## src/rtl/decoder_b_insn_pkg.sv

```systemverilog
// Shared constants for the RV branch decoder: the BRANCH major opcode and the
// funct3 encodings of the six conditional branches.
package decoder_b_insn_pkg;

    localparam logic [6:0] OPC_BRANCH = 7'b1100011;

    localparam logic [2:0] F3_BEQ  = 3'b000;
    localparam logic [2:0] F3_BNE  = 3'b001;
    localparam logic [2:0] F3_BLT  = 3'b100;
    localparam logic [2:0] F3_BGE  = 3'b101;
    localparam logic [2:0] F3_BLTU = 3'b110;
    localparam logic [2:0] F3_BGEU = 3'b111;

endpackage

```

## src/rtl/decoder_b_insn_cond.sv

```systemverilog
// Branch condition evaluation: picks the single comparison flag named by funct3
// and flags the two reserved funct3 encodings.
module decoder_b_cond
    import decoder_b_insn_pkg::*;
(
    input  logic [2:0] funct3,
    input  logic       EQ,
    input  logic       LS,
    input  logic       LU,
    output logic       take,
    output logic       illegal
);

    // A case per encoding keeps an unknown value on an unselected flag out of take.
    always_comb begin
        take    = 1'b0;
        illegal = 1'b0;
        case (funct3)
            F3_BEQ:  take = EQ;
            F3_BNE:  take = ~EQ;
            F3_BLT:  take = LS;
            F3_BGE:  take = ~LS;
            F3_BLTU: take = LU;
            F3_BGEU: take = ~LU;
            default: illegal = 1'b1;
        endcase
    end

endmodule

```

## src/rtl/decoder_b_insn.sv

```systemverilog
// B-type instruction decoder: zero-latency branch decision and immediate,
// plus wrapping statistics counters of legal branches decoded and taken.
module decoder_b_insn
    import decoder_b_insn_pkg::*;
#(
    parameter int XLEN  = 64,
    parameter int CNT_W = 32
) (
    input  logic             clk,
    input  logic             rst_n,
    input  logic [31:0]      insn,
    input  logic             EQ,
    input  logic             LS,
    input  logic             LU,
    input  logic             insn_valid,
    output logic             pc_alu_sel,
    output logic [XLEN-1:0]  imm_b,
    output logic             is_branch,
    output logic             illegal_branch,
    output logic [CNT_W-1:0] branch_cnt,
    output logic [CNT_W-1:0] taken_cnt
);

    localparam logic [CNT_W-1:0] CNT_ONE = CNT_W'(1);

    logic cond_take;
    logic cond_illegal;
    logic count_en;
    logic unused_rs_fields;

    // rs1/rs2 fields are resolved upstream into EQ/LS/LU.
    assign unused_rs_fields = ^insn[24:15];

    decoder_b_cond u_cond (
        .funct3  (insn[14:12]),
        .EQ      (EQ),
        .LS      (LS),
        .LU      (LU),
        .take    (cond_take),
        .illegal (cond_illegal)
    );

    assign is_branch      = (insn[6:0] == OPC_BRANCH);
    assign pc_alu_sel     = is_branch & cond_take;
    assign illegal_branch = is_branch & cond_illegal;

    assign imm_b = {{(XLEN-13){insn[31]}}, insn[31], insn[7],
                    insn[30:25], insn[11:8], 1'b0};

    assign count_en = insn_valid & is_branch & ~illegal_branch;

    // An unknown insn_valid makes the if condition false, so counters hold.
    always_ff @(posedge clk or negedge rst_n) begin
        if (!rst_n) begin
            branch_cnt <= '0;
            taken_cnt  <= '0;
        end else if (count_en) begin
            branch_cnt <= branch_cnt + CNT_ONE;
            if (pc_alu_sel) begin
                taken_cnt <= taken_cnt + CNT_ONE;
            end
        end
    end

endmodule

```

## config.mk

```make
export PLATFORM = ihp-sg13g2
export DESIGN_NAME = decoder_b_insn
export DESIGN_NICKNAME = d
export VERILOG_FILES = /design/src/rtl/decoder_b_insn_pkg.sv /design/src/rtl/decoder_b_insn_cond.sv /design/src/rtl/decoder_b_insn.sv
export SDC_FILE = /design/constraint.sdc
export NUM_CORES = 1
export LEC_CHECK = 0
export BUFFER_PORTS_ARGS = -buffer_cell sg13g2_buf_1
export CAP_MARGIN = 30
export CORE_ASPECT_RATIO = 0.6
export CORE_MARGIN = 22
export CORE_UTILIZATION = 30
export CTS_CLUSTER_SIZE = 5
export DETAILED_ROUTE_END_ITERATION = 7
export PLACE_DENSITY = 0.61
export SLEW_MARGIN = 20
export SYNTH_ARGS = -nofsm -noshare
export SYNTH_HDL_FRONTEND = slang
export SYNTH_SLANG_ARGS = --single-unit
```

## constraint.sdc

```tcl
create_clock -name clk -period 5.2 [get_ports clk]
set_input_delay 1.56 -clock clk [delete_from_list [all_inputs] [get_ports clk]]
set_output_delay 1.56 -clock clk [all_outputs]
set_load 0.01 [all_outputs]
```

==> impl.org, run 1 <==
** Global routing
- Antenna violations before repair :: 0
- Global-route wire length before repair :: 17700 µm
- The via count of the first global-routing pass was 2517.
- Entering global routing, the biggest net connects 53 pins.
- GRT Overall Usage :: 4.635%
- Grt ovf :: 0

** Placed design
- The HPWL after detailed placement is 9138 µm.
- Number of buffer cells added on primary ports :: 82
- Final RePlAce weighted congestion :: 0.5524

** Floorplanning
- IO Pins :: 169
- Horizontal extent of the die :: 226.2 µm
- Across the placement rows, the number of tap cells is 0.
- The initial utilization of the core area, before any placement, comes to 31.04%.
- The floorplan step defined a die boundary enclosing 0.03469 mm².
- Area of the core :: 0.01925 mm²
- In this run the core area contains 28 standard-cell rows.
- The die is 153.3 µm tall.

** Route
- Routed length on Metal2 :: 5668 µm
- Wire segments on Metal4 add up to 86 µm in the final route.
- Drt first pass iters :: 4
- Detail Route Metal3 WL :: 5905 µm
- Iteration-0 DRC count of the detailed router :: 84
- Count of vias placed by the detailed router :: 2344
- The routed design has 11660 µm of wire.
- After detailed routing, the average wire length per cell comes to 30.85 µm.
- DRC violations left :: 0
- The detail route stage leaves a number of antenna-violating nets equal to 0.
- Number of vias per cell :: 6.201

** Critical path
- Crit-path leading delay family :: compound AO/OA/AOI/OAI gates
- Worst reg2reg startpoint :: taken_cnt[4]$_DFFE_PN0P_
- The critical path is of the input pin to output pin type.
- Ordered list of cells on the worst path :: buf_1 > xor2_1 > mux2_1 > a21oi_1 > nor2_1 > buf_1
- Arrival time at the worst endpoint :: 2280 ps
- In this run the register-to-register setup slack is 3510 ps.
- Critical Path RT :: 3640 ps
- Worst R2R Path Depth :: 6
- Slowest cell on the critical path :: sg13g2_a21oi_1
- STA classifies the critical path endpoint as an output pin.
- RR Endpoint :: taken_cnt[19]$_DFFE_PN0P_
- The most critical setup path has its startpoint at insn[12].
- Worst setup path end :: pc_alu_sel
- In this run the worst path has a maximum fanout of 4.
- Startpoint type of the worst setup path :: input pin
- Buffer and inverter count on the worst path :: 2
- Most frequent CP cell :: sg13g2_buf_1
- Number of logic stages on the critical path including buffering :: 6
- For this run, the slowest stage of the critical path takes 210 ps.

** Finish
- The library cells used most frequently in the layout, excluding fill and tap cells, are sg13g2_buf_1, sg13g2_dfrbpq_1, sg13g2_xnor2_1, sg13g2_nand4_1, sg13g2_nand3_1.
- Antenna diode count :: 0
- Reg area :: 0.003135 mm²
- Cells with a size suffix above 1 make up 5.820% of the layout.
- Most common cell after layout, fill and taps aside :: sg13g2_buf_1
- For this run, the post-layout net count is 418.
- Growth of design area from synthesis to finish :: 15.21%
- Layout filler cell count :: 1185
- The multi-input combinational cells in the finished layout cover a total of 0.002226 mm².

** Timing
- Setup violators final :: 0
- Based on the critical path, the design can be clocked at up to 0.2605 GHz.
- Pins over their fanout limit :: 1
- At the pin with the least slew margin, the transition time is 437.9 ps.
- Worst slack on hold paths :: 274.3 ps
- The final-report hold violation count came to 0.
- Unrepaired setup endpoints after global routing :: false
- Largest clock skew in the final design :: 11.29 ps
- Tcrit/Tclk final :: 73.82%
- Time the final worst path needs with I/O delays and setup :: 3839 ps
- The max-slew violation count is 0.
- After routing, the total negative slack on setup checks comes to 0 ps.
- Normalized max-slew margin :: 82.54%

** Clock network
- Hold-fix buffers at CTS :: 0
- Buffers inserted during clock tree synthesis total 17.
- Number of levels in the clock H-tree :: 4
- After clock tree synthesis, the setup repair step added 0 buffers.
- Clock tree from TritonCTS :: done
- The later pin in the worst-skew pair is clocked with a latency of 300 ps.
- Root buffer cell :: sg13g2_buf_8
- Number of clock sinks :: 64
- Clock-pin slew was measured on the worst setup and hold paths at 30 ps.
- Number of instances resized during post-cts repair :: 0
- Counting along the longest clock path gives a buffer depth of 2.

** Flow run
- Across the run, the number of max-cap violations was 0.

** Logic synthesis
- Count of yosys warnings during synthesis :: 1
- After synthesis, the mean cell area works out to 17.79 µm².
- Total of flip-flops plus latches after synthesis :: 64
- Number of cells produced by synthesis :: 336
- Share of synthesized area occupied by flip-flops and latches :: 52.46%
- Cell area after synthesis :: 0.005977 mm²
- Number of nets produced by synthesis :: 374
- Unique cell type count in the Yosys netlist :: 26

** Status
- Failing checks :: max-fanout violations
- The flow ran to the end, but the final reports show violations.

** Pwr
- VDD sags by at most 1.436 mV.
- LEAKAGE :: 819.4 nW
- Power density of the placed cells :: 191.9 mW/mm²

** Hold path
- The tightest min-delay check is of the flip-flop to flip-flop type.
==> through the flow <==
step	instance area (µm²)	utilization [%]	setup slack, ps	std cells	total power [mW]
floorplan	5977	-	1366	336	0.6919
global placement	6136	31.87	1307	361	0.6904
detailed placement	6136	31.87	1314	361	0.6912
CTS	6886	35.76	1309	378	1.336
global route	6886	35.76	1272	378	1.356
finish	6886	35.76	1361	378	1.321
==> synth_stat cells <==
cell type,instances,area share (%)
sg13g2_and2_1,9,1.4
sg13g2_nand2_1,13,1.6
sg13g2_nand4_1,25,4.6
sg13g2_inv_1,9,0.82
sg13g2_mux2_1,1,0.30
sg13g2_and3_1,5,1.1
sg13g2_inv_2,1,0.12
sg13g2_dfrbpq_1,64,52
sg13g2_or2_1,1,0.15
sg13g2_a21o_1,1,0.21
sg13g2_and4_2,1,0.27
sg13g2_tielo,1,0.12
sg13g2_nand2b_1,2,0.30
sg13g2_a21oi_1,1,0.15
sg13g2_buf_1,70,8.5
sg13g2_or4_1,1,0.24
sg13g2_buf_4,3,0.73
sg13g2_nor4_2,3,1.1
sg13g2_xor2_1,18,4.4
sg13g2_nor3_1,9,1.4
sg13g2_xnor2_1,49,12
sg13g2_nor4_1,11,2.0
sg13g2_or3_1,2,0.43
sg13g2_nand3_1,22,3.3
sg13g2_and4_1,7,1.7
sg13g2_nor2_1,7,0.85
==> final cells by class <==
class / count / area share, %
timing repair buffer: 98 / 10.33
multi-input combinational: 188 / 32.33
sequential: 64 / 45.53
tie: 1 / 0.1054
clock buffer: 17 / 10.88
inverter: 10 / 0.8169
==> cells by family after synthesis <==
family / synth area share, %
xor+xnor: 16.27
other cells: 0.1214
mux: 0.3036
buf+inv: 10.17
flops: 52.46
simple gates: 20.31
compound gates: 0.3643
==> registers in the layout, indices dropped and copies added (netlist names) <==
register	flops
branch_cnt	32
taken_cnt	32
==> layer usage <==
metal   share of wire, %  GRT usage, %
Metal5                 0             0
Metal4              0.74       0.05106
Metal3                51         8.599
Metal2                49         9.995
==> worst min path at each step <==
stage                               startpoint                         end  slack, ps  depth (start not counted)
floorplan            taken_cnt[31]$_DFFE_PN0P_   taken_cnt[31]$_DFFE_PN0P_        280                          1
global placement    branch_cnt[31]$_DFFE_PN0P_  branch_cnt[31]$_DFFE_PN0P_        270                          1
detailed placement  branch_cnt[31]$_DFFE_PN0P_  branch_cnt[31]$_DFFE_PN0P_        270                          1
CTS                 branch_cnt[31]$_DFFE_PN0P_  branch_cnt[31]$_DFFE_PN0P_        280                          1
global route        branch_cnt[31]$_DFFE_PN0P_  branch_cnt[31]$_DFFE_PN0P_        300                          1
finish              branch_cnt[31]$_DFFE_PN0P_  branch_cnt[31]$_DFFE_PN0P_        270                          1
==> report_power, final <==
part / internal (mW) / switching (mW)
Sequential: 0.660 / 0.00133
Combinational: 0.00694 / 0.0170
Clock: 0.459 / 0.176
Total: 1.13 / 0.194
Note: power is estimated with default switching activity, not from simulation.
==> run 2, diff against run 1 <==
--- a/config.mk
+++ b/config.mk
@@ -12,7 +12,7 @@
 export CORE_UTILIZATION = 30
 export CTS_CLUSTER_SIZE = 5
 export DETAILED_ROUTE_END_ITERATION = 7
-export PLACE_DENSITY = 0.61
+export PLACE_DENSITY = 0.63
 export SLEW_MARGIN = 20
 export SYNTH_ARGS = -nofsm -noshare
 export SYNTH_HDL_FRONTEND = slang
==> constraint.sdc (replaced) <==
create_clock -name clk -period 3.1 [get_ports clk]
set_input_delay 0.93 -clock clk [delete_from_list [all_inputs] [get_ports clk]]
set_output_delay 0.93 -clock clk [all_outputs]
set_load 0.01 [all_outputs]
==> impl.org, run 2 (same netlist as run 1, synthesis figures left out) <==
** Status
- Run status :: finished, violations left
- The checks that failed: max-fanout violations.

** Pwr
- Cell internal power dissipation :: 1.889 mW
- The share of total power dissipated in combinational logic is 1.9%.
- Power density of the placed cells :: 321.5 mW/mm²
- Switching share of total power :: 14.72%
- Fraction of power consumed by sequential logic :: 50.0%
- The design draws 2.216 mW.
- In this run, the clock network consumes 48.1% of the power.
- Summed over all cells, the static leakage comes to 815.5 nW.
- In this run the power spent charging and discharging nets is 0.3263 mW.
- IR Drop Worst-Case VDD :: 3.364 mV

** Route
- After the first detailed-routing iteration, the DRC count stood at 127.
- Summing over every cut layer, the via total after detailed routing is 2342.
- Mean routed wirelength per cell :: 31.10 µm
- Post-route ant nets :: 0
- Final routed wirelength across all metal layers :: 11790 µm
- Dividing the detail-routed via count by the number of cells gives 6.179.
- DRC violations left :: 0
- Drt first pass iters :: 4

** Timing
- Worst-margin pin slew :: 424.9 ps
- Setup total negative slack on the finished layout was measured at 0 ps.
- The worst path needs 2652 ps of the cycle, external delays included.
- Highest Clock Rate :: 0.3771 GHz
- Normalized max-slew margin :: 83.05%
- PnR worst setup slack :: 448.2 ps
- Unrepaired setup endpoints after global routing :: false
- The final-report hold violation count is 0.
- The max-fanout violation count was 1.
- After layout, the worst path uses 85.54% of the clock period.
- The max-slew violation count is 0.
- Setup violators final :: 0
- Largest clock skew in the final design :: 7.900 ps

** Critical path
- Worst R2R Path Depth :: 6
- Data on the critical path is required at its endpoint by 2170 ps.
- CP max FO :: 5
- STA puts the critical path data arrival time at 1720 ps.
- Crit Path Class :: input pin to output pin
- Slack of the worst reg-to-reg path :: 1430 ps
- Setup crit end kind :: output pin
- STA classifies the critical path startpoint as an input pin.
- The startpoint identified for the worst register-to-register timing path is taken_cnt[4]$_DFFE_PN0P_.
- RR Endpoint :: taken_cnt[22]$_DFFE_PN0P_

** Floorplanning
- DIE AREA :: 0.03469 mm²
- IO Pins :: 169
- The initial utilization of the core area, before any placement, comes to 31.04%.
- Area of the core :: 0.01925 mm²
- Well tap count :: 0
- Horizontal extent of the die :: 226.2 µm
- The die is 153.3 µm tall.
- In this run the core area contains 28 standard-cell rows.

** Global routing
- The number of antenna violations at the first check in global routing was 0.
- GRT Overall Usage :: 4.679%
- Grt ovf :: 0
- The via count of the first global-routing pass came to 2567.
- Entering global routing, the biggest net connects 53 pins.
- Global-route wire length before repair :: 17910 µm

** Clock network
- For this design, the CTS-stage hold fixing added 0 buffers.
- Number of clock sinks :: 64
- Worst-skew pair later-pin latency :: 300 ps
- The tree is rooted in a sg13g2_buf_8.
- The number of clock buffers added by TritonCTS is 17.
- Clock transition time at the flip-flop clock pins of the worst setup and hold paths :: 30 ps
- TritonCTS built the clock tree.
- Number of instances resized during post-cts repair :: 0
- Max Buffers Root-to-Sink :: 2
- Number of levels in the clock H-tree :: 4
- After clock tree synthesis, the setup repair step added 0 buffers.

** Flow run
- The tool flagged a number of max-cap violations equal to 0.

** Finish
- After the last flow step, the layout net total stands at 419.
- Growth of design area from synthesis to finish :: 15.33%
- Most common cell after layout, fill and taps aside :: sg13g2_buf_1
- For this run, the share of the core covered by cells in the final layout is 35.80%.
- In the final layout, the registers with the most flip-flops are branch_cnt x32, taken_cnt x32.
- 0 antenna diodes ended up in the layout.
- Top library cells by usage in the layout, fill and taps aside :: sg13g2_buf_1, sg13g2_dfrbpq_1, sg13g2_xnor2_1, sg13g2_nand4_1, sg13g2_nand3_1
- In the final layout, the share of cells above drive strength 1 is 5.805%.

** Placed design
- Final RePlAce weighted congestion :: 0.5470
- Number of buffer cells added on primary ports :: 82
- OpenSTA, run right after detailed placement, puts the worst setup slack at 404.1 ps.
- After legalization and detailed placement, the total HPWL measured 9329 µm.

** Hold path
- Cell depth of the worst min-delay path :: 1
- Start point of the worst hold path :: taken_cnt[31]$_DFFE_PN0P_
- Type of the worst min-delay path :: flip-flop to flip-flop
- The path with the worst hold slack has its endpoint at taken_cnt[31]$_DFFE_PN0P_.
[run 2: cell types whose count changed in the layout (fill, tap and decap cells not counted)]
| cell | previous run | this run |
|---|---|---|
| sg13g2_buf_1 | 98 | 99 |
[run 2: critical path: stages]
cell and delay (ps):
sg13g2_buf_1 90, sg13g2_xor2_1 120, sg13g2_mux2_1 130, sg13g2_a21oi_1 230, sg13g2_nor2_1 110, sg13g2_buf_1 110
[run 2: metrics by stage]
stage | hold WS [ps] | instances | instance area (µm²)
3_5_place_dp | 269.6 | 362 | 6144
3_3_place_gp | 268.2 | 362 | 6144
6_report | 271.4 | 379 | 6893
2_1_floorplan | 281.1 | 336 | 5977
5_1_grt | 292.1 | 379 | 6893
4_1_cts | 276.1 | 379 | 6893
[run 2: how the worst max path moves through the flow]
stage                 end  slack, ps  cells past startpoint      from
3_3_place_gp   pc_alu_sel        430                      6  insn[12]
5_1_grt        pc_alu_sel        290                      6  insn[12]
6_report       pc_alu_sel        450                      6  insn[12]
2_1_floorplan  pc_alu_sel        530                      5  insn[12]
4_1_cts        pc_alu_sel        400                      6  insn[12]
3_5_place_dp   pc_alu_sel        400                      6  insn[12]
[run 2: power groups by stage]
stage	sequential [mW]	clock (mW)	combinational [mW]
after floorplan	1.12	0	0.0418
after global placement	1.12	0	0.0408
after detailed placement	1.12	0	0.0419
after CTS	1.11	1.09	0.0421
after global routing	1.11	1.12	0.0461
final	1.11	1.07	0.0412
[run 2: layout make-up]
| type | count | area (µm²) |
|---|---|---|
| fill | 1214 | 12360 |
| sequential | 64 | 3135 |
| multi-input combinational | 188 | 2226 |
| clock buffer | 17 | 749.3 |
| timing repair buffer | 99 | 718.5 |
| inverter | 10 | 56.25 |
| tie | 1 | 7.258 |
[run 2: per-layer routing]
metal | wire length, µm | track usage (%) | share of wire, % | vias up
Metal1 | - | - | - | 1216
Metal3 | 5793 | 8.392 | 49 | 17
Metal5 | 0 | 0 | 0 | -
Metal4 | 91 | 0.01276 | 0.77 | 0
Metal2 | 5902 | 10.51 | 50 | 1109
==> run 3, diff against run 2 <==
--- a/config.mk
+++ b/config.mk
@@ -5,11 +5,12 @@
 export SDC_FILE = /design/constraint.sdc
 export NUM_CORES = 1
 export LEC_CHECK = 0
-export BUFFER_PORTS_ARGS = -buffer_cell sg13g2_buf_1
+export BUFFER_PORTS_ARGS = -buffer_cell sg13g2_buf_4
 export CAP_MARGIN = 30
 export CORE_ASPECT_RATIO = 0.6
 export CORE_MARGIN = 22
 export CORE_UTILIZATION = 30
+export CTS_CLUSTER_DIAMETER = 150
 export CTS_CLUSTER_SIZE = 5
 export DETAILED_ROUTE_END_ITERATION = 7
 export PLACE_DENSITY = 0.63
==> impl.org, run 3 (same netlist as run 1, synthesis figures left out) <==
** Pwr
- The worst-case IR drop observed on VDD is 8.287 mV.
- LEAKAGE :: 790.1 nW
- In this run the power density over the cells is 297.0 mW/mm².
- Total power after layout :: 2.226 mW

** Clock network
- Worst-skew pair later-pin latency :: 290 ps
- Post-CTS setup buffers :: 0
- TritonCTS built the clock tree.
- Number of buffers created by CTS :: 17
- Number of instances resized during post-cts repair :: 0
- Hold repair after CTS inserted 0 buffers.
- Counting along the longest clock path gives a buffer depth of 2.
- Clock-pin slew was measured on the worst setup and hold paths at 30 ps.
- Number of levels in the clock H-tree :: 4
- The tree is rooted in a sg13g2_buf_8.
- The clock drives 64 sinks.

** Timing
- TNS Setup :: 0 ps
- Tcrit/Tclk final :: 85.93%
- Between clock sinks in the finished design, the worst skew comes to 6.391 ps.
- Time the final worst path needs with I/O delays and setup :: 2664 ps
- Final slew viol count :: 0
- Setup repair after global routing left no endpoint under its margin.
- Pins over their fanout limit :: 1
- Setup violations remaining at the end of the flow were counted as 0.
- Worst-margin pin slew :: 414.2 ps
- The final-report hold violation count was 0.
- Worst slack on hold paths :: 280.2 ps
- PnR worst setup slack :: 436.0 ps
- Normalized max-slew margin :: 83.48%
- Highest Clock Rate :: 0.3754 GHz

** Critical path
- Crit Path Class :: input pin to output pin
- STA classifies the critical path startpoint as an input pin.
- Along the worst path, the maximum fanout reaches 6.
- Arrival time at the worst endpoint :: 1730 ps
- STA puts the critical path data required time at 2170 ps.
- The worst setup path is captured at an output pin.

** Placed design
- OpenSTA, run right after detailed placement, puts the worst setup slack at 418.1 ps.
- Final RePlAce weighted congestion :: 0.5481
- Placed Cells :: 363
- Number of buffer cells added on primary ports :: 82
- Estimated wirelength of the detail-placed design :: 9566 µm

** Finish
- In the layout the commonest cells are sg13g2_buf_4, sg13g2_dfrbpq_1, sg13g2_xnor2_1, sg13g2_nand4_1, sg13g2_nand3_1.
- The count of cells in the finished layout, fillers not included, comes to 380.
- Most common cell after layout, fill and taps aside :: sg13g2_buf_4
- In the final design database the tool counted 420 nets.
- The area growth from synthesis to layout is 25.41%.
- Cells with a size suffix above 1 make up 27.37% of the layout.
- Antenna diode count :: 0
- Top Registers :: branch_cnt x32, taken_cnt x32

** Global routing
- Via count of the first global-routing pass :: 2577
- Global-route wire length before repair :: 18300 µm
- GRT Overall Usage :: 4.811%
- Entering global routing, the biggest net connects 53 pins.
- The number of antenna violations at the first check in global routing came to 0.
- For this run the aggregate overflow at the end of global routing stands at 0.

** Status
- Run status :: finished, violations left
- The checks that failed: max-fanout violations.

** Floorplanning
- During tapcell insertion the tool placed 0 well taps.
- Measured along the x axis, the die boundary spans 226.2 µm.
- The die covers 0.03469 mm².
- Row generation in the floorplan step produced 28 rows.
- The die is 153.3 µm tall.
- The initial utilization of the core area, before any placement, comes to 31.04%.
- Area of the core :: 0.01925 mm²
- IO Pins :: 169

** Route
- Mean routed wirelength per cell :: 31.49 µm
- Post-route ant nets :: 0
- Final routed wirelength across all metal layers :: 11970 µm
- Count of vias placed by the detailed router :: 2349
- After the first detailed-routing iteration, the DRC count stood at 108.
- Number of vias per cell :: 6.182
- Routed length on Metal2 :: 6093 µm
- Detailed routing placed a total of 49 µm of wire on Metal4.
- DRC violations left :: 0
- For this run, the detailed router's first-pass iteration total came to 4.
- Summed over all nets, wire length on Metal3 after detailed routing comes to 5821 µm.

** Hold path
- Type of the worst min-delay path :: flip-flop to flip-flop

** Flow run
- The tool flagged a number of max-cap violations equal to 0.
[run 3: critical path: stages]
cell            delay [ps]
sg13g2_buf_4            80
sg13g2_xor2_1          120
sg13g2_mux2_1          130
sg13g2_a21oi_1         200
sg13g2_nor2_1          150
sg13g2_buf_4           130
[run 3: cell type report]
cell class	count	area (µm²)
tie cells	1	7.258
inverters	10	56.25
clock buffers	17	749.3
repair buffers	100	1321
flip-flops and latches	64	3135
fillers	1190	11760
multi-input cells	188	2226
[run 3: layer usage]
| layer | GRT usage, % | share of wire, % |
|---|---|---|
| Metal2 | 11.04 | 51 |
| Metal3 | 8.441 | 49 |
| Metal4 | 0.01276 | 0.41 |
| Metal5 | 0 | 0 |
[run 3: final timing paths]
kind                                                start                   endpoint  slack (ps)  depth (start not counted)
min in group asynchronous                           rst_n  taken_cnt[21]$_DFFE_PN0P_         820                          1
worst min-delay path            taken_cnt[31]$_DFFE_PN0P_  taken_cnt[31]$_DFFE_PN0P_         280                          1
worst min register to register  taken_cnt[31]$_DFFE_PN0P_  taken_cnt[31]$_DFFE_PN0P_         280                          1
worst max register to register   taken_cnt[4]$_DFFE_PN0P_  taken_cnt[21]$_DFFE_PN0P_        1370                          6
max in group asynchronous                           rst_n  branch_cnt[5]$_DFFE_PN0P_        1550                          4
worst max-delay path                             insn[12]                 pc_alu_sel         440                          6
[run 3: report_power, final]
part	total [mW]	internal (mW)	switching, mW
Sequential	1.11	1.11	0.00251
Clock	1.07	0.771	0.297
Combinational	0.0495	0.0196	0.0298
[run 3: stage by stage]
stage	instance area, µm²	utilization [%]
global placement	6746	35.04
CTS	7495	38.93
detailed placement	6746	35.04
floorplan	5977	-
global route	7495	38.93
finish	7495	38.93
